This run uses the ASAP7 PDK with modified .lib files. The gates' delay, capacitance and power values were changed, so the results differ from those of the original ASAP7. The other PDK files (.lef, .gds, wire RC) are unchanged.

$ cat src/rtl/alu_pkg.sv
// Shared definitions for the pipelined execute ALU: funct3 encodings, FSM states
// and operand-signedness helpers for the M-extension group.
package alu_pkg;

    localparam logic [2:0] F3_ADD    = 3'd0;
    localparam logic [2:0] F3_SLL    = 3'd1;
    localparam logic [2:0] F3_SLT    = 3'd2;
    localparam logic [2:0] F3_SLTU   = 3'd3;
    localparam logic [2:0] F3_XOR    = 3'd4;
    localparam logic [2:0] F3_SRL    = 3'd5;
    localparam logic [2:0] F3_OR     = 3'd6;
    localparam logic [2:0] F3_AND    = 3'd7;

    localparam logic [2:0] F3_MUL    = 3'd0;
    localparam logic [2:0] F3_MULH   = 3'd1;
    localparam logic [2:0] F3_MULHSU = 3'd2;
    localparam logic [2:0] F3_MULHU  = 3'd3;
    localparam logic [2:0] F3_DIV    = 3'd4;
    localparam logic [2:0] F3_DIVU   = 3'd5;
    localparam logic [2:0] F3_REM    = 3'd6;
    localparam logic [2:0] F3_REMU   = 3'd7;

    typedef enum logic [1:0] {IDLE, BUSY, FIX, DONE} alu_state_t;

    function automatic logic is_div(input logic [2:0] f3);
        return f3[2];
    endfunction

    function automatic logic is_rem(input logic [2:0] f3);
        return f3[2] & f3[1];
    endfunction

    function automatic logic is_signed_a(input logic [2:0] f3);
        return (f3 == F3_MULH) || (f3 == F3_MULHSU) || (f3 == F3_DIV) || (f3 == F3_REM);
    endfunction

    function automatic logic is_signed_b(input logic [2:0] f3);
        return (f3 == F3_MULH) || (f3 == F3_DIV) || (f3 == F3_REM);
    endfunction

endpackage

$ cat src/rtl/alu_muldiv_iter.sv
// Shared iterative multiply/divide datapath: one shift-add or restoring-divide
// step per cycle on unsigned magnitudes, with sign correction applied at fix.
module alu_muldiv_iter
    import alu_pkg::*;
#(
    parameter int XLEN = 32
) (
    input  logic            clk,
    input  logic            rst,
    input  logic            start,
    input  logic            step,
    input  logic            fix,
    input  logic [2:0]      funct3,
    input  logic [XLEN-1:0] d1,
    input  logic [XLEN-1:0] d2,
    output logic            last,
    output logic [XLEN-1:0] result
);
    localparam int CNT_W = $clog2(XLEN);

    logic [2*XLEN-1:0] acc;
    logic [2*XLEN-1:0] acc_step;
    logic [XLEN-1:0]   opnd;
    logic [CNT_W-1:0]  count;
    logic [2:0]        op;
    logic              neg_q;
    logic              neg_r;

    logic              a_neg;
    logic              b_neg;
    logic [XLEN-1:0]   a_mag;
    logic [XLEN-1:0]   b_mag;
    logic [XLEN:0]     mul_sum;
    logic [XLEN:0]     div_shift;
    logic [XLEN:0]     div_trial;
    logic [2*XLEN-1:0] prod;
    logic [XLEN-1:0]   quo;
    logic [XLEN-1:0]   rem;

    // acc holds {high, low}: multiplier in low half for MUL*, dividend/quotient for DIV*.
    always_comb begin
        // NOTE: every signal written here gets a default first; a path that skips an assignment would infer a latch.
        acc_step  = acc;
        mul_sum   = {1'b0, acc[2*XLEN-1:XLEN]} + (acc[0] ? {1'b0, opnd} : '0);
        div_shift = {acc[2*XLEN-1:XLEN], acc[XLEN-1]};
        div_trial = div_shift - {1'b0, opnd};
        if (is_div(op)) begin
            if (!div_trial[XLEN])
                acc_step = {div_trial[XLEN-1:0], acc[XLEN-2:0], 1'b1};
            else
                acc_step = {div_shift[XLEN-1:0], acc[XLEN-2:0], 1'b0};
        end else begin
            acc_step = {mul_sum, acc[XLEN-1:1]};
        end
    end

    always_comb begin
        a_neg = is_signed_a(funct3) && d1[XLEN-1];
        b_neg = is_signed_b(funct3) && d2[XLEN-1];
        a_mag = a_neg ? -d1 : d1;
        b_mag = b_neg ? -d2 : d2;
    end

    always_ff @(posedge clk or posedge rst) begin
        // NOTE: state is updated with non-blocking assignments so every register samples pre-edge values.
        if (rst) begin
            acc   <= '0;
            opnd  <= '0;
            count <= '0;
            op    <= F3_MUL;
            neg_q <= 1'b0;
            neg_r <= 1'b0;
        end else if (start) begin
            acc   <= is_div(funct3) ? {{XLEN{1'b0}}, a_mag} : {{XLEN{1'b0}}, b_mag};
            opnd  <= is_div(funct3) ? b_mag : a_mag;
            count <= CNT_W'(XLEN - 1);
            op    <= funct3;
            neg_q <= a_neg ^ b_neg;
            neg_r <= a_neg;
        end else if (step) begin
            acc   <= acc_step;
            count <= count - CNT_W'(1);
        end
    end

    // Remainder takes the dividend's sign; quotient and product take the XOR of both.
    always_comb begin
        prod   = neg_q ? -acc : acc;
        quo    = neg_q ? -acc[XLEN-1:0] : acc[XLEN-1:0];
        rem    = neg_r ? -acc[2*XLEN-1:XLEN] : acc[2*XLEN-1:XLEN];
        result = '0;
        if (fix) begin
            case (op)
                F3_MUL:                        result = prod[XLEN-1:0];
                F3_MULH, F3_MULHSU, F3_MULHU:  result = prod[2*XLEN-1:XLEN];
                F3_DIV, F3_DIVU:               result = quo;
                F3_REM, F3_REMU:               result = rem;
                default:                       result = '0;
            endcase
        end
    end

    assign last = (count == '0);

endmodule

$ cat src/rtl/alu_pipe.sv
// Handshaked execute ALU: single-cycle base RV32I/RV64I ops and divide special
// cases, iterative M-extension ops through alu_muldiv_iter, abortable by kill.
module alu_pipe
    import alu_pkg::*;
#(
    parameter int XLEN    = 32,
    parameter int SHAMT_W = $clog2(XLEN)
) (
    input  logic            clk,
    input  logic            rst,
    input  logic            in_valid,
    output logic            in_ready,
    input  logic [2:0]      funct3,
    input  logic            aluneg,
    input  logic            muldiv,
    input  logic [XLEN-1:0] d1,
    input  logic [XLEN-1:0] d2,
    input  logic            kill,
    output logic            out_valid,
    input  logic            out_ready,
    output logic [XLEN-1:0] result
);
    alu_state_t        state;
    alu_state_t        state_next;
    logic              accept;
    logic              div_zero;
    logic              div_ovf;
    logic              fast;
    logic [SHAMT_W-1:0] shamt;
    logic [XLEN-1:0]   alu_out;
    logic [XLEN-1:0]   special_out;
    logic [XLEN-1:0]   fast_result;
    logic              md_start;
    logic              md_step;
    logic              md_fix;
    logic              md_last;
    logic [XLEN-1:0]   md_result;

    assign in_ready  = (state == IDLE);
    assign out_valid = (state == DONE);
    assign accept    = in_valid && in_ready && !kill;

    always_comb begin
        shamt   = d2[SHAMT_W-1:0];
        alu_out = '0;
        case (funct3)
            F3_ADD:  alu_out = aluneg ? d1 - d2 : d1 + d2;
            F3_SLL:  alu_out = d1 << shamt;
            F3_SLT:  alu_out = {{(XLEN-1){1'b0}}, $signed(d1) < $signed(d2)};
            F3_SLTU: alu_out = {{(XLEN-1){1'b0}}, d1 < d2};
            F3_XOR:  alu_out = d1 ^ d2;
            F3_SRL:  alu_out = aluneg ? $unsigned($signed(d1) >>> shamt) : d1 >> shamt;
            F3_OR:   alu_out = d1 | d2;
            F3_AND:  alu_out = d1 & d2;
            default: alu_out = '0;
        endcase
    end

    // Divide by zero and signed overflow resolve immediately without iterating.
    always_comb begin
        div_zero    = (d2 == '0);
        div_ovf     = is_signed_a(funct3) && (d1 == {1'b1, {(XLEN-1){1'b0}}}) && (d2 == '1);
        fast        = !muldiv || (is_div(funct3) && (div_zero || div_ovf));
        if (is_rem(funct3))
            special_out = div_zero ? d1 : '0;
        else
            special_out = div_zero ? '1 : d1;
        fast_result = muldiv ? special_out : alu_out;
    end

    always_comb begin
        state_next = state;
        md_start   = 1'b0;
        md_step    = 1'b0;
        md_fix     = 1'b0;
        if (kill) begin
            state_next = IDLE;
        end else begin
            case (state)
                IDLE: begin
                    if (accept) begin
                        if (fast) begin
                            state_next = DONE;
                        end else begin
                            state_next = BUSY;
                            md_start   = 1'b1;
                        end
                    end
                end
                BUSY: begin
                    md_step = 1'b1;
                    if (md_last)
                        state_next = FIX;
                end
                FIX: begin
                    md_fix     = 1'b1;
                    state_next = DONE;
                end
                DONE: begin
                    if (out_ready)
                        state_next = IDLE;
                end
                default: state_next = IDLE;
            endcase
        end
    end

    always_ff @(posedge clk or posedge rst) begin
        if (rst) begin
            state  <= IDLE;
            result <= '0;
        end else begin
            state <= state_next;
            if (accept && fast)
                result <= fast_result;
            else if (md_fix)
                result <= md_result;
        end
    end

    alu_muldiv_iter #(
        .XLEN (XLEN)
    ) u_muldiv (
        .clk    (clk),
        .rst    (rst),
        .start  (md_start),
        .step   (md_step),
        .fix    (md_fix),
        .funct3 (funct3),
        .d1     (d1),
        .d2     (d2),
        .last   (md_last),
        .result (md_result)
    );

endmodule

$ cat config.mk
export PLATFORM = asap7
export DESIGN_NAME = alu_pipe
export DESIGN_NICKNAME = d
export VERILOG_FILES = /design/src/rtl/alu_pkg.sv /design/src/rtl/alu_muldiv_iter.sv /design/src/rtl/alu_pipe.sv
export SDC_FILE = /design/constraint.sdc
export NUM_CORES = 1
export LEC_CHECK = 0
export BC_NLDM_LIB_FILES = /design/modified/asap7sc7p5t_AO_RVT_FF_nldm_211120.lib /design/modified/asap7sc7p5t_INVBUF_RVT_FF_nldm_220122.lib /design/modified/asap7sc7p5t_OA_RVT_FF_nldm_211120.lib /design/modified/asap7sc7p5t_SIMPLE_RVT_FF_nldm_211120.lib /design/modified/asap7sc7p5t_SEQ_RVT_FF_nldm_220123.lib
export BUFFER_PORTS_ARGS = -buffer_cell BUFx4_ASAP7_75t_R
export CAP_MARGIN = 10
export CORE_MARGIN = 1.2
export CORE_UTILIZATION = 45
export CORNER = BC
export DETAILED_ROUTE_END_ITERATION = 7
export PLACE_DENSITY = 0.66
export SYNTH_ARGS = -nofsm -noshare
export SYNTH_HDL_FRONTEND = slang
export SYNTH_SLANG_ARGS = --single-unit
$ cat constraint.sdc
# times in ps, capacitances in fF
create_clock -name clk -period 2110 [get_ports clk]
set_clock_uncertainty 10 [all_clocks]
set_input_delay 0 -clock clk [delete_from_list [all_inputs] [get_ports clk]]
set_output_delay 0 -clock clk [all_outputs]
set_load 5 [all_outputs]
$ cat asap7_excerpts/config.mk
# Some lines of asap7/config.mk
# The design's config.mk overrides what is set with ?=.
export DONT_USE_CELLS          = *x1p*_ASAP7* *xp*_ASAP7*
export DONT_USE_CELLS          += SDF* ICG*
export IO_PLACER_H             ?= M4
export IO_PLACER_V             ?= M5
export MIN_ROUTING_LAYER       ?= M2
export MIN_CLK_ROUTING_LAYER   ?= M4
export MAX_ROUTING_LAYER       ?= M7
$ cat asap7_excerpts/tech.lef
# Some lines of asap7/lef/asap7_tech_1x_201209.lef
LAYER M1
  TYPE ROUTING ;
  DIRECTION VERTICAL ;
  PITCH 0.036 ;
  WIDTH 0.018 ;
END M1
LAYER M2
  TYPE ROUTING ;
  DIRECTION HORIZONTAL ;
  WIDTH 0.018 ;
  PITCH 0.045 0.036 ;
END M2
LAYER M3
  TYPE ROUTING ;
  DIRECTION VERTICAL ;
  PITCH 0.036 ;
  WIDTH 0.018 ;
END M3
LAYER M4
  TYPE ROUTING ;
  DIRECTION HORIZONTAL ;
  PITCH 0.048 ;
  WIDTH 0.024 ;
END M4
LAYER M5
  TYPE ROUTING ;
  DIRECTION VERTICAL ;
  PITCH 0.048 ;
  WIDTH 0.024 ;
END M5
LAYER M6
  TYPE ROUTING ;
  DIRECTION HORIZONTAL ;
  PITCH 0.064 ;
  WIDTH 0.032 ;
END M6
LAYER M7
  TYPE ROUTING ;
  DIRECTION VERTICAL ;
  PITCH 0.064 ;
  WIDTH 0.032 ;
  TYPE ROUTING ;
  DIRECTION VERTICAL ;
END M7
# Some lines of asap7/lef/asap7sc7p5t_28_R_1x_220121a.lef
SITE asap7sc7p5t
  CLASS CORE ;
  SIZE 0.054 BY 0.270 ;
END asap7sc7p5t
$ cat asap7_excerpts/setRC.tcl
# Some lines of asap7/setRC.tcl
# kohm/um and fF/um, for estimates until the routed wires are extracted.
set_layer_rc -layer M2 -resistance 4.62311E-02 -capacitance 1.84542E-01
set_layer_rc -layer M3 -resistance 3.63251E-02 -capacitance 1.53955E-01
set_layer_rc -layer M4 -resistance 2.03083E-02 -capacitance 1.89434E-01
set_layer_rc -layer M5 -resistance 1.93005E-02 -capacitance 1.71593E-01
set_layer_rc -layer M6 -resistance 1.18619E-02 -capacitance 1.76146E-01
set_layer_rc -layer M7 -resistance 1.25311E-02 -capacitance 1.47030E-01
set_wire_rc -signal -resistance 3.23151E-02 -capacitance 1.73323E-01
set_wire_rc -clock -resistance 5.13971E-02 -capacitance 1.44549E-01
$ cat asap7_excerpts/modified/cells.lib
/* modified .lib (not the original values) */
/* An excerpt, not the whole library; the values are the modified ones that the flow read. Cells:
   for some kinds of gate, the type with the most instances after synthesis of run 1. It also covers
   part of the worst setup path after layout of run 1. Some of that path's arcs have their delay
   table, with only the index points near the path's slews and loads. Of an arc's conditions, only
   those that set its delay on the path are kept. The other tables are samples, cut to their first
   index points. Units and nominal conditions, the same in each file, are given once. Everything
   else is left out. */
/* /design/modified/asap7sc7p5t_AO_RVT_FF_nldm_211120.lib (modified) */
library (asap7sc7p5t_AO_RVT_FF_nldm_211120) {
  delay_model : table_lookup;
  capacitive_load_unit (1,ff);
  leakage_power_unit : "1pW";
  time_unit : "1ps";
  voltage_unit : "1V";
  nom_voltage : 0.77;
  lu_table_template (delay_template_7x7_x1) {
    variable_1 : input_net_transition;
    variable_2 : total_output_net_capacitance;
  }
  power_lut_template (power_template_7x7_x1) {
    variable_1 : input_transition_time;
    variable_2 : total_output_net_capacitance;
  }
  cell (AO21x1_ASAP7_75t_R) {
    area : 0.08748;
    leakage_power () {
      value : 63.9718;
    }
    pin (Y) {
      direction : output;
      function : "(A1 * A2) + (B)";
      max_capacitance : 46.08;
      internal_power () {
        related_pin : "B";
        when : "(!A1 * !A2)";
        rise_power (power_template_7x7_x1) {
          index_1 ("5, 10, 20");
          index_2 ("0.72, 1.44");
          values ( \
            "0.158195, 0.165637", \
            "0.150599, 0.156723", \
            "0.146152, 0.151703" \
          );
        }
      }
    }
    pin (A1) {
      direction : input;
      capacitance : 0.79361;
    }
    pin (A2) {
      direction : input;
      capacitance : 0.811741;
    }
    pin (B) {
      direction : input;
      capacitance : 0.812113;
    }
  }
  cell (AO221x1_ASAP7_75t_R) {
    area : 0.1458;
    pin (Y) {
      direction : output;
      function : "(A1 * A2) + (B1 * B2) + (C)";
      max_capacitance : 46.08;
      timing () {
        related_pin : "A2";
        timing_sense : positive_unate;
        timing_type : combinational;
        when : "(A1 * !B1 * !B2 * !C)";
        cell_rise (delay_template_7x7_x1) {
          index_1 ("80, 160");
          index_2 ("0.72, 1.44, 2.88");
          values ( \
            "35.0423, 38.0464, 43.152", \
            "43.1346, 46.3054, 51.5278" \
          );
        }
      }
    }
    pin (A1) {
      direction : input;
      capacitance : 0.671229;
    }
    pin (A2) {
      direction : input;
      capacitance : 0.627471;
    }
    pin (B1) {
      direction : input;
      capacitance : 0.730157;
    }
    pin (B2) {
      direction : input;
      capacitance : 0.68811;
    }
    pin (C) {
      direction : input;
      capacitance : 0.684047;
    }
  }
}
/* /design/modified/asap7sc7p5t_INVBUF_RVT_FF_nldm_220122.lib (modified) */
library (asap7sc7p5t_INVBUF_RVT_FF_nldm_211120) {
  lu_table_template (delay_template_7x7_x1) {
    variable_1 : input_net_transition;
    variable_2 : total_output_net_capacitance;
  }
  cell (BUFx2_ASAP7_75t_R) {
    area : 0.0729;
    leakage_power () {
      value : 73.9318;
    }
    pin (Y) {
      direction : output;
      function : "A";
      max_capacitance : 92.16;
    }
    pin (A) {
      direction : input;
      capacitance : 0.640517;
    }
  }
  cell (BUFx3_ASAP7_75t_R) {
    area : 0.08748;
    pin (Y) {
      direction : output;
      function : "A";
      max_capacitance : 92.16;
      timing () {
        related_pin : "A";
        timing_sense : positive_unate;
        timing_type : combinational;
        cell_rise (delay_template_7x7_x1) {
          index_1 ("80, 160");
          index_2 ("46.08, 92.16");
          values ( \
            "94.8559, 154.474", \
            "103.895, 163.349" \
          );
        }
      }
    }
    pin (A) {
      direction : input;
      capacitance : 0.769799;
    }
  }
  cell (INVx1_ASAP7_75t_R) {
    area : 0.04374;
    leakage_power () {
      value : 26.093;
    }
    pin (Y) {
      direction : output;
      function : "!A";
      max_capacitance : 46.08;
    }
    pin (A) {
      direction : input;
      capacitance : 0.724739;
    }
  }
  cell (INVx3_ASAP7_75t_R) {
    area : 0.0729;
    pin (Y) {
      direction : output;
      function : "!A";
      max_capacitance : 92.16;
      timing () {
        related_pin : "A";
        timing_sense : negative_unate;
        timing_type : combinational;
        cell_fall (delay_template_7x7_x1) {
          index_1 ("20, 40, 80");
          index_2 ("11.52, 23.04, 46.08");
          values ( \
            "19.7204, 30.2695, 51.2337", \
            "25.6248, 37.9733, 58.7037", \
            "33.2138, 49.4639, 74.1346" \
          );
        }
      }
    }
    pin (A) {
      direction : input;
      capacitance : 2.07702;
    }
  }
}
/* /design/modified/asap7sc7p5t_OA_RVT_FF_nldm_211120.lib (modified) */
library (asap7sc7p5t_OA_RVT_FF_nldm_211120) {
  lu_table_template (delay_template_7x7_x1) {
    variable_1 : input_net_transition;
    variable_2 : total_output_net_capacitance;
  }
  cell (OA21x2_ASAP7_75t_R) {
    area : 0.10206;
    leakage_power () {
      value : 118.393;
    }
    pin (Y) {
      direction : output;
      function : "(A1 * B) + (A2 * B)";
      max_capacitance : 92.16;
    }
    pin (A1) {
      direction : input;
      capacitance : 0.717294;
    }
    pin (A2) {
      direction : input;
      capacitance : 0.752248;
    }
    pin (B) {
      direction : input;
      capacitance : 0.738132;
    }
  }
  cell (OAI21x1_ASAP7_75t_R) {
    area : 0.11664;
    pin (Y) {
      direction : output;
      function : "(!A1 * !A2) + (!B)";
      max_capacitance : 46.08;
      timing () {
        related_pin : "A2";
        timing_sense : negative_unate;
        timing_type : combinational;
        cell_rise (delay_template_7x7_x1) {
          index_1 ("10, 20, 40");
          index_2 ("0.72, 1.44");
          values ( \
            "15.0428, 18.2996", \
            "18.1641, 21.8842", \
            "22.691, 27.2338" \
          );
        }
      }
    }
    pin (A1) {
      direction : input;
      capacitance : 1.43748;
    }
    pin (A2) {
      direction : input;
      capacitance : 1.25155;
    }
    pin (B) {
      direction : input;
      capacitance : 1.59951;
    }
  }
}
/* /design/modified/asap7sc7p5t_SIMPLE_RVT_FF_nldm_211120.lib (modified) */
library (asap7sc7p5t_SIMPLE_RVT_FF_nldm_250407) {
  lu_table_template (delay_template_7x7) {
    variable_1 : input_net_transition;
    variable_2 : total_output_net_capacitance;
  }
  power_lut_template (power_template_7x7) {
    variable_1 : input_transition_time;
    variable_2 : total_output_net_capacitance;
  }
  cell (AND2x2_ASAP7_75t_R) {
    area : 0.08748;
    cell_leakage_power : 81.3367;
    leakage_power () {
      value : 81.3367;
    }
    pin (Y) {
      direction : output;
      function : "(A * B)";
      max_capacitance : 92.16;
    }
    pin (A) {
      direction : input;
      capacitance : 0.588148;
    }
    pin (B) {
      direction : input;
      capacitance : 0.600091;
    }
  }
  cell (AND2x4_ASAP7_75t_R) {
    area : 0.1458;
    pin (Y) {
      direction : output;
      function : "(A * B)";
      max_capacitance : 184.32;
      timing () {
        related_pin : "B";
        timing_sense : positive_unate;
        timing_type : combinational;
        cell_rise (delay_template_7x7) {
          index_1 ("160, 320");
          index_2 ("23.04, 46.08");
          values ( \
            "60.6351, 80.9201", \
            "69.2972, 89.451" \
          );
        }
      }
    }
    pin (A) {
      direction : input;
      capacitance : 1.17342;
    }
    pin (B) {
      direction : input;
      capacitance : 1.13079;
    }
  }
  cell (MAJx2_ASAP7_75t_R) {
    area : 0.13122;
    cell_leakage_power : 194.603;
    leakage_power () {
      value : 194.603;
    }
    pin (Y) {
      direction : output;
      function : "(A * B) + (A * C) + (B * C)";
      max_capacitance : 92.16;
      timing () {
        related_pin : "A";
        timing_sense : positive_unate;
        timing_type : combinational;
        cell_rise (delay_template_7x7) {
          index_1 ("5, 10");
          index_2 ("1.44, 2.88");
          values ( \
            "23.9465, 27.6513", \
            "26.0277, 29.7268" \
          );
        }
      }
    }
    pin (A) {
      direction : input;
      capacitance : 0.587479;
    }
    pin (B) {
      direction : input;
      capacitance : 1.11312;
    }
    pin (C) {
      direction : input;
      capacitance : 0.958583;
    }
  }
  cell (NAND2x1_ASAP7_75t_R) {
    area : 0.08748;
    cell_leakage_power : 56.9578;
    leakage_power () {
      value : 56.9578;
    }
    pin (Y) {
      direction : output;
      function : "(!A) + (!B)";
      max_capacitance : 46.08;
    }
    pin (A) {
      direction : input;
      capacitance : 1.18688;
    }
    pin (B) {
      direction : input;
      capacitance : 1.1886;
    }
  }
  cell (NAND2x2_ASAP7_75t_R) {
    area : 0.1458;
    pin (Y) {
      direction : output;
      function : "(!A) + (!B)";
      max_capacitance : 92.16;
      timing () {
        related_pin : "A";
        timing_sense : negative_unate;
        timing_type : combinational;
        cell_rise (delay_template_7x7) {
          index_1 ("40, 80");
          index_2 ("11.52, 23.04, 46.08");
          values ( \
            "50.6107, 73.8088, 119.96", \
            "67.8537, 94.9918, 141.262" \
          );
        }
      }
    }
    pin (A) {
      direction : input;
      capacitance : 2.309;
    }
    pin (B) {
      direction : input;
      capacitance : 2.44394;
    }
  }
  cell (NOR2x1_ASAP7_75t_R) {
    area : 0.08748;
    cell_leakage_power : 48.1665;
    leakage_power () {
      value : 48.1665;
    }
    pin (Y) {
      direction : output;
      function : "(!A * !B)";
      max_capacitance : 46.08;
    }
    pin (A) {
      direction : input;
      capacitance : 1.39448;
    }
    pin (B) {
      direction : input;
      capacitance : 1.41336;
    }
  }
  cell (NOR3x1_ASAP7_75t_R) {
    area : 0.16038;
    pin (Y) {
      direction : output;
      function : "(!A * !B * !C)";
      max_capacitance : 46.08;
      timing () {
        related_pin : "C";
        timing_sense : negative_unate;
        timing_type : combinational;
        cell_fall (delay_template_7x7) {
          index_1 ("80, 160, 320");
          index_2 ("11.52, 23.04, 46.08");
          values ( \
            "79.356, 115.893, 187.635", \
            "104.537, 149.117, 222.7", \
            "139.041, 197.264, 288.343" \
          );
        }
      }
    }
    pin (A) {
      direction : input;
      capacitance : 1.83709;
    }
    pin (B) {
      direction : input;
      capacitance : 1.78751;
    }
    pin (C) {
      direction : input;
      capacitance : 1.73722;
    }
  }
  cell (OR3x1_ASAP7_75t_R) {
    area : 0.08748;
    cell_leakage_power : 82.2716;
    leakage_power () {
      value : 82.2716;
    }
    pin (Y) {
      direction : output;
      function : "(A) + (B) + (C)";
      max_capacitance : 46.08;
      timing () {
        related_pin : "A";
        timing_sense : positive_unate;
        timing_type : combinational;
        cell_rise (delay_template_7x7) {
          index_1 ("5, 10, 20");
          index_2 ("0.72, 1.44");
          values ( \
            "9.18669, 11.1008", \
            "10.4808, 12.3974", \
            "12.2485, 14.1927" \
          );
        }
      }
    }
    pin (A) {
      direction : input;
      capacitance : 0.568715;
    }
    pin (B) {
      direction : input;
      capacitance : 0.533473;
    }
    pin (C) {
      direction : input;
      capacitance : 0.562253;
    }
  }
  cell (TIEHIx1_ASAP7_75t_R) {
    area : 0.04374;
    cell_leakage_power : 0.925385;
    leakage_power () {
      value : 0.925385;
    }
    pin (H) {
      direction : output;
      function : "1";
    }
  }
  cell (XNOR2x2_ASAP7_75t_R) {
    area : 0.16038;
    cell_leakage_power : 126.579;
    leakage_power () {
      value : 126.579;
    }
    pin (Y) {
      direction : output;
      function : "(A * B) + (!A * !B)";
      max_capacitance : 92.16;
      timing () {
        related_pin : "A";
        timing_sense : non_unate;
        timing_type : combinational;
        cell_rise (delay_template_7x7) {
          index_1 ("5, 10, 20");
          index_2 ("1.44, 2.88, 5.76");
          values ( \
            "20.9427, 23.2327, 27.3442", \
            "22.1096, 24.4051, 28.5125", \
            "24.152, 26.4446, 30.5626" \
          );
        }
      }
      internal_power () {
        related_pin : "B";
        rise_power (power_template_7x7) {
          index_1 ("5, 10");
          index_2 ("1.44, 2.88, 5.76");
          values ( \
            "1.5247, 1.54876, 1.56918", \
            "1.51013, 1.53276, 1.55443" \
          );
        }
      }
    }
    pin (A) {
      direction : input;
      capacitance : 1.29869;
    }
    pin (B) {
      direction : input;
      capacitance : 1.21721;
    }
  }
}
/* /design/modified/asap7sc7p5t_SEQ_RVT_FF_nldm_220123.lib (modified) */
library (asap7sc7p5t_SEQ_RVT_FF_nldm_220123) {
  lu_table_template (delay_template_7x7) {
    variable_1 : input_net_transition;
    variable_2 : total_output_net_capacitance;
  }
  power_lut_template (passive_power_template_7x1) {
    variable_1 : input_transition_time;
  }
  cell (DFFASRHQNx1_ASAP7_75t_R) {
    area : 0.37908;
    leakage_power () {
      value : 293.633;
    }
    pin (QN) {
      direction : output;
      function : "IQN";
      max_capacitance : 46.08;
      timing () {
        related_pin : "CLK";
        timing_sense : non_unate;
        timing_type : rising_edge;
        cell_rise (delay_template_7x7) {
          index_1 ("5, 10, 20");
          index_2 ("0.72, 1.44, 2.88");
          values ( \
            "43.9632, 48.1662, 55.1034", \
            "45.7662, 49.9812, 56.9217", \
            "48.9885, 53.2039, 60.1439" \
          );
        }
      }
    }
    pin (CLK) {
      direction : input;
      capacitance : 0.543404;
      internal_power () {
        when : "(!D * !RESETN * !SETN * !QN)";
        rise_power (passive_power_template_7x1) {
          index_1 ("5, 10, 20");
          values ( \
            "0.257565, 0.253838, 0.250228" \
          );
        }
      }
    }
    pin (D) {
      direction : input;
      capacitance : 0.673303;
    }
    pin (RESETN) {
      direction : input;
      capacitance : 0.867142;
    }
    pin (SETN) {
      direction : input;
      capacitance : 1.25762;
    }
    ff (IQN,IQNN) {
      clear : "!SETN";
      clocked_on : "CLK";
      next_state : "!D";
      preset : "!RESETN";
    }
  }
}
# results with the modified .lib
; Use of the excerpt's cells after synthesis of run 1
[synth_cell_usage]
columns = lib_cell, count, area_um2
row1 = AO21x1, 501, 43.827
row2 = XNOR2x2, 315, 50.520
row3 = BUFx2, 312, 22.745
row4 = AND2x2, 260, 22.745
row5 = INVx1, 246, 10.760
row6 = NAND2x1, 240, 20.995
row7 = OA21x2, 227, 23.168
row8 = NOR2x1, 190, 16.621
row9 = OR3x1, 148, 12.947
row10 = DFFASRHQNx1, 140, 53.071
row11 = MAJx2, 99, 12.991
row12 = AO221x1, 95, 13.851
row13 = OAI21x1, 71, 8.281
row14 = BUFx3, 29, 2.537
row15 = NOR3x1, 4, 0.642
row16 = AND2x4, 3, 0.437
row17 = NAND2x2, 1, 0.146
row18 = INVx3, 1, 0.073
row19 = TIEHIx1, 1, 0.044
row20 = types not in the excerpt (38), 850, 100.063
row21 = total, 3733, 416.463

; Slew, load and delay along the final worst setup path of run 1
; Extracted parasitics: loads include the wires, and delays are computed at the effective capacitance, not at the whole load.
[layout_path_start]
path_kind = input port to flip-flop
port_arrival_ps = 0.0
[layout_path_arcs]
columns = lib_cell, pins, edge_in_out, wire_delay_in_ps, input_slew_ps, fanout, load_cap_fF, cell_delay_ps, out_arrival_ps
row1 = BUFx2, A to Y, rise to rise, 0.0, 0.1, 1, 0.72, 14.8, 14.9
row2 = BUFx4, A to Y, rise to rise, 0.1, 7.9, 39, 44.73, 57.6, 72.6
row3 = NOR3x1, C to Y, rise to fall, 25.0, 138.7, 25, 25.49, 144.1, 241.6
row4 = NOR2x1, A to Y, fall to rise, 9.8, 216.9, 7, 7.41, 73.5, 324.9
row5 = AND5x1, D to Y, rise to rise, 0.8, 104.6, 1, 1.70, 52.5, 378.2
row6 = NAND3x1, A to Y, rise to fall, 0.2, 24.7, 1, 1.49, 16.2, 394.5
row7 = OAI21x1, A2 to Y, fall to rise, 0.2, 23.2, 1, 0.85, 19.6, 414.3
row8 = AO21x2, A2 to Y, rise to rise, 0.1, 28.2, 3, 5.09, 30.0, 444.3
row9 = INVx3, A to Y, rise to fall, 0.1, 24.6, 14, 20.56, 26.7, 471.1
row10 = NAND2x2, A to Y, fall to rise, 5.7, 52.6, 18, 18.73, 69.9, 546.8
row11 = BUFx3, A to Y, rise to rise, 1.2, 110.4, 46, 50.64, 94.5, 642.5
row12 = AND2x4, B to Y, rise to rise, 22.1, 179.0, 30, 32.22, 57.4, 722.0
row13 = AO221x1, A2 to Y, rise to rise, 23.8, 105.6, 1, 0.67, 37.4, 783.3
row14 = BUFx2, A to Y, rise to rise, 0.0, 13.1, 1, 1.05, 21.3, 804.6
[layout_path_end]
arrival_time_ps = 804.7
required_time_ps = 2174.8
setup_slack_ps = 1370.1

# results with the modified .lib
==> impl_metrics.csv, run 1 <==
group,metric,value,unit
die,initial_utilization,45.38,%
synthesis,synth_cells,3733,
timing,hold_viol,0,
route,drt_iter0_markers,1210,
finish,drive_gt1_share,42.17,%
clocking,postCtsSetupBuffers,0,
finish,finish.utilization,47.36,%
die,fp-row-count,112,
placed_design,dpl.hpwl,10400,um
worst_setup_path,required,2175,ps
outcome,violations,"max-slew violations",
synthesis,synthArstFlopShare,100.0,%
die,dieArea,1077,um2
pwr,p_leak,271.7,nW
timing,period_needed,739.9,ps
worst_setup_path,start_kind,"input port",
synthesis,synth.distinct_cells,57,
pwr,swShare,46.33,%
route,wire_per_inst,3.421,um
timing,clock.fmax,1.351,GHz
route,drc,0,
timing,final_max_slew_viol_count,8,
pwr,pwr-share-seq,16.2,%
die,die_x,32.82,um
finish,antennaDiodeCount,0,
die,die_h,32.82,um
synthesis,netlist_area,416.5,um2
pwr,power_density,3267,nW/um2
finish,multi_input_area,324.9,um2
worst_setup_path,critPathTopFamily,"simple AND/OR/NAND/NOR gates",
die,core_area,917.7,um2
worst_setup_path,crit_top_cell,"BUFx2",
pwr,combPwrFrac,74.5,%
pwr,vdd_drop_max,0.001300,V
timing,rsz0062_at_grt,"false",
synthesis,ys_seq_area_share,12.74,%
finish,area_growth,4.366,%
worst_setup_path,arrival,805,ps
clocking,insertion_delay,101,ps
clocking,cts_tree,"built",
route,ant_nets,0,
clocking,cts_buffer_depth,2,
synthesis,synth_largest_area_cell,"DFFASRHQNx1",
route,first_pass_iters,5,
worst_setup_path,worst_path_max_delay_cell,"NOR3x1",
route,routed-via-count,38088,
synthesis,yosys.area.top_type_share,12.74,%
clocking,cts_buffers,17,
synthesis,ys_ff_latch,140,
worst_setup_path,crit_buf_inv,5,
worst_setup_path,cp_slowest_stage_delay,144,ps
timing,setup-tns-final,0,ps
outcome,status,"finished with violations",
global_routing,grt_use_total,15.05,%
timing,finalSetupViolations,0,
synthesis,post-synth-top-count-cell,"AO21x1",
timing,relSlewSlack,-1.347,%
synthesis,ys.flop_type,"DFFASRHQNx1",
route,vias_per_cell,9.272,
worst_setup_path,crit_fanout,46,
placed_design,place.gp.congestion,0.6780,
pwr,clkPwrFrac,9.3,%
hold_path,hold_class,"in2reg",
pwr,power.switching,0.6579,mW
worst_setup_path,r2r_cells,13,
hold_path,hold_depth,5,
worst_setup_path,worstSetupPathType,"in2reg",
finish,final_nets,3895,
synthesis,syn_avg_cell_area,0.1116,um2
clocking,cts_root_buf,"BUFx8",
placed_design,io_buffers,107,
die,io_pins,108,
finish,nFillCells,5037,
timing,fin_crit_sh,35.07,%
finish,regArea,53.07,um2
clocking,cts.htree.levels,4,
synthesis,synth.top_cells.by_area,"DFFASRHQNx1, XNOR2x2, AO21x1",
timing,worst-slew-pin-transition,324.3,ps
clocking,cts_sinks,140,
clocking,clk_transition_reported_paths,17,ps
worst_setup_path,path_depth,14,
route,wirelength,14050,um
global_routing,grt_overflow_total,0,
worst_setup_path,worstPathCellList,"BUFx2 > BUFx4 > NOR3x1 > NOR2x1 > AND5x1 > NAND3x1 > OAI21x1 > AO21x2 > INVx3 > NAND2x2 > BUFx3 > AND2x4 > AO221x1 > BUFx2",
flow_run,cap_violations,0,
worst_setup_path,end_kind,"register",
global_routing,grt_start_max_net_pins,91,
synthesis,yosys-top-cells-count,"AO21x1, XNOR2x2, BUFx2",
global_routing,grt_pass1_vias,31138,
global_routing,grt_pass1_wl,19820,um
synthesis,yosysWarnings,1,
pwr,p_int,0.7618,mW
-- repair_timing --
item | 4_1_cts | 5_1_grt
endpoints found under the setup margin | 0 | 0
gates resized for setup | 0 | 0
endpoints found under the hold margin | 130 | 0
hold buffers | 145 | 0
-- placed cells by master (no fill, tap or decap), types with 25 or more instances in the layout --
| cell | Yosys | final |
|---|---|---|
| AO21x1 | 501 | 501 |
| XNOR2x2 | 315 | 315 |
| AND2x2 | 260 | 260 |
| INVx1 | 246 | 242 |
| NAND2x1 | 240 | 239 |
| OA21x2 | 227 | 227 |
| OA211x2 | 207 | 207 |
| NOR2x1 | 190 | 190 |
| OR3x1 | 148 | 148 |
| BUFx2 | 312 | 146 |
| DFFASRHQNx1 | 140 | 140 |
| TIEHIx1 | 1 | 140 |
| AND3x1 | 130 | 129 |
| BUFx4 | 0 | 107 |
| MAJx2 | 99 | 99 |
| AO221x1 | 95 | 95 |
| OR2x2 | 90 | 90 |
| OAI21x1 | 71 | 71 |
| AOI21x1 | 64 | 64 |
| AND4x1 | 54 | 54 |
| AO32x1 | 48 | 48 |
| OR4x1 | 40 | 40 |
| XOR2x2 | 29 | 29 |
| BUFx3 | 29 | 25 |
-- sequential cells by signal, indices dropped and copies added, names as in the netlist --
register,cells
u_muldiv.acc,64
result,32
u_muldiv.opnd,32
u_muldiv.count,5
u_muldiv.op,3
state,2
u_muldiv.neg_q,1
u_muldiv.neg_r,1
-- cell type report --
class,count,share of cell area (%)
Sequential cell,140,12.21
Multi-Input combinational cell,2985,74.74
Clock buffer,20,1.332
Timing Repair Buffer,280,5.562
Tap cell,281,1.885
Inverter,251,2.570
Tie cell,140,1.409
Clock inverter,11,0.2885
-- kinds of logic (layout without fill, tap and decap cells) --
logic type	Yosys count	after routing	synth area share (%)
AO/OA/AOI/OAI	1330	1330	35.10
AND/OR/NAND/NOR	1205	1205	26.16
buffers and inverters	607	562	9.288
XOR/XNOR	345	345	13.29
flip-flops	140	140	12.74
adder cells (fa/ha/maj)	105	105	3.413
other	1	140	0.01050
-- power groups by stage --
stage	clock network, mW	registers (mW)	logic (mW)
floorplan	0	0.155	0.996
global placement	0	0.230	1.03
detailed placement	0	0.230	1.03
CTS	0.132	0.228	1.05
global route	0.136	0.234	1.08
finish	0.131	0.230	1.06
-- layer usage --
metal | share of wire [%] | GRT usage, % | up-vias | wire (um)
M5 | 3.3 | 3.319 | 12 | 468
M2 | 34 | 34.96 | 21032 | 4750
M4 | 16 | 5.241 | 335 | 2181
M7 | 0 | 0 | - | 0
M6 | 0.085 | 0 | 0 | 12
M3 | 47 | 29.80 | 3456 | 6639
M1 | - | - | 13253 | -
-- metrics by stage --
stage | area, um2 | hold slack (ps) | std cells | worst slack [ps] | power (mW)
3_5_place_dp | 417.0 | 13.49 | 3932 | 1364 | 1.262
6_report | 434.6 | 10.10 | 4108 | 1370 | 1.420
4_1_cts | 434.6 | 0.1661 | 4108 | 1435 | 1.406
2_1_floorplan | 422.5 | -16.47 | 3872 | 1388 | 1.151
5_1_grt | 434.6 | 3.026 | 4108 | 1370 | 1.454
3_3_place_gp | 416.8 | 13.34 | 3931 | 1364 | 1.261
-- worst reg2reg max path: stages (launching register included) --
cell and delay (ps):
DFFASRHQNx1 56, BUFx6f 50, AND5x1 82, AND4x1 52, AND4x1 49, AND4x1 91
AND2x2 46, AO21x1 20, XNOR2x2 22, AO222x2 26, NOR2x1 17, AO21x1 30
OAI22x1 21, BUFx2 30
-- final timing paths --
path	from	to	slack, ps
max in group asynchronous	rst	u_muldiv.count[0]$_DFFE_PP0P_	1882
max	funct3[1]	u_muldiv.acc[26]$_DFFE_PP0P_	1370
max reg2reg	u_muldiv.acc[0]$_DFFE_PP0P_	result[28]$_DFFE_PP0P_	1486
min reg2reg	result[4]$_DFFE_PP0P_	result[4]$_DFFE_PP0P_	54
min	d2[12]	u_muldiv.acc[12]$_DFFE_PP0P_	10
min in group asynchronous	rst	u_muldiv.opnd[2]$_DFFE_PP0P_	13
(Power assumes the default switching activity.)
==> run 2, diff against run 1 <==
Settings changed: PLACE_DENSITY 0.66 to 0.69.
Clock period 2110 ps to 660 ps, I/O delays scaled along.
# results with the modified .lib
==> impl_metrics.csv, run 2 (synthesized netlist as in run 1, its figures left out) <==
group,metric,value,unit
worst_setup_path,start_kind,"register",
clocking,holdBufCountCts,151,
global_routing,grt_pass1_wl,19770,um
finish,final_common_cell,"AO21x1",
pwr,vdd_drop_max,0.003472,V
outcome,status,"complete, no violations",
global_routing,grt_pass1_vias,31658,
route,wirelength,13980,um
route,drt_iter0_markers,1285,
worst_setup_path,r2r_cells,13,
die,die_h,32.82,um
finish,nFillCells,4976,
clocking,clk_transition_reported_paths,17,ps
worst_setup_path,required,728,ps
global_routing,grt_use_total,14.96,%
route,ant_nets,0,
placed_design,place.gp.congestion,0.6783,
timing,final_max_slew_viol_count,0,
pwr,total_power,4.552,mW
clocking,cts_root_buf,"BUFx8",
clocking,postCtsSetupBuffers,0,
finish,mostFrequentLayoutCells,"AO21x1, XNOR2x2, AND2x2",
worst_setup_path,arrival,671,ps
worst_setup_path,crit_fanout,50,
finish,drive_gt1_share,42.82,%
clocking,cts_buffer_depth,2,
pwr,power_density,10340,nW/um2
clocking,cts_buffers,17,
finish,largest_register,"u_muldiv.acc",
timing,rsz0062_at_grt,"false",
finish,multi_input_area,324.8,um2
placed_design,dpl.hpwl,10300,um
route,first_pass_iters,8,
die,core_area,917.7,um2
clocking,cts.htree.levels,4,
global_routing,grt_start_max_net_pins,84,
hold_path,hold_class,"in2async",
worst_setup_path,worstSetupPathType,"reg2reg",
clocking,cts_tree,"built",
route,vias_per_cell,9.202,
timing,setup-tns-final,0,ps
route,routed-via-count,38217,
finish,largestRegisters,"u_muldiv.acc: 64 flops, result: 32 flops, u_muldiv.opnd: 32 flops",
flow_run,cap_violations,0,
timing,hold_ws,4.724,ps
placed_design,io_buffers,107,
die,die_x,32.82,um
timing,clock.fmax,1.657,GHz
finish,final_nets,3939,
die,initial_utilization,45.38,%
clocking,insertion_delay,99,ps
finish,layout.cells.non_filler,4153,
timing,fin_crit_sh,91.46,%
finish,fin_area,440.3,um2
timing,finalSetupViolations,0,
timing,worst-slew-pin-transition,239.2,ps
clocking,cts_sinks,140,
timing,hold_viol,0,
die,fp-row-count,112,
route,drc,0,
timing,period_needed,603.7,ps
timing,relSlewSlack,25.26,%
pwr,p_leak,275.8,nW
placed_design,place_inst,3969,
placed_design,place_area,420.9,um2
finish,antennaDiodeCount,0,
finish,largest_reg_flops,64,
finish,regArea,53.07,um2
worst_setup_path,end_kind,"register",
finish,area_growth,5.717,%
route,wire_per_inst,3.367,um
die,dieArea,1077,um2
die,io_pins,108,
global_routing,grt_overflow_total,0,
-- run 2: cell types whose count changed in the layout (fill, tap and decap cells not counted), sizes merged --
cell and change:
BUF +44, CKINVDC +3, INV -2
-- run 2: layer usage --
metal,track usage [%],wire [um]
M3,30.14,6684
M7,0,0
M2,34.05,4493
M4,5.078,2293
M5,3.533,499
M6,0,13
-- run 2: cell type report --
cell class	count	area share [%]
Timing Repair Buffer	324	6.574
Clock buffer	20	1.338
Multi-Input combinational cell	2985	73.78
Clock inverter	12	0.4702
Tap cell	281	1.861
Tie cell	140	1.391
Inverter	251	2.537
Sequential cell	140	12.05
-- run 2: where the power goes --
group	switching, mW	internal, mW	total, mW
combinational	1.65	1.81	3.46
sequential	0.284	0.377	0.660
clock	0.189	0.244	0.433
total	2.12	2.43	4.55
-- run 2: worst paths after layout --
path | start | endpoint | slack [ps]
setup / recovery | u_muldiv.acc[0]$_DFFE_PP0P_ | u_muldiv.acc[61]$_DFFE_PP0P_ | 56
hold / removal | rst | u_muldiv.acc[40]$_DFFE_PP0P_ | 5
setup reg to reg | u_muldiv.acc[0]$_DFFE_PP0P_ | u_muldiv.acc[61]$_DFFE_PP0P_ | 56
hold reg to reg | result[18]$_DFFE_PP0P_ | result[18]$_DFFE_PP0P_ | 55
max in group asynchronous | rst | u_muldiv.opnd[29]$_DFFE_PP0P_ | 505
min in group clk | d2[22] | u_muldiv.opnd[22]$_DFFE_PP0P_ | 10
-- run 2: per-stage QoR --
step	setup slack (ps)	utilization, %
after CTS	70.95	47.94
after floorplan	2.273	-
final	56.34	47.97
after detailed placement	79.44	45.86
after global routing	49.68	47.97
after global placement	81.97	45.84
-- run 2: critical path, cell delays in order (launching register included) --
cell	delay [ps]
DFFASRHQNx1	102
BUFx6f	64
BUFx3	75
OR3x1	33
OA21x2	30
OA211x2	47
AO21x1	24
OAI21x1	21
AOI21x1	16
AND3x1	25
OAI21x1	19
AOI21x1	14
OA33x2	48
NAND2x1	17
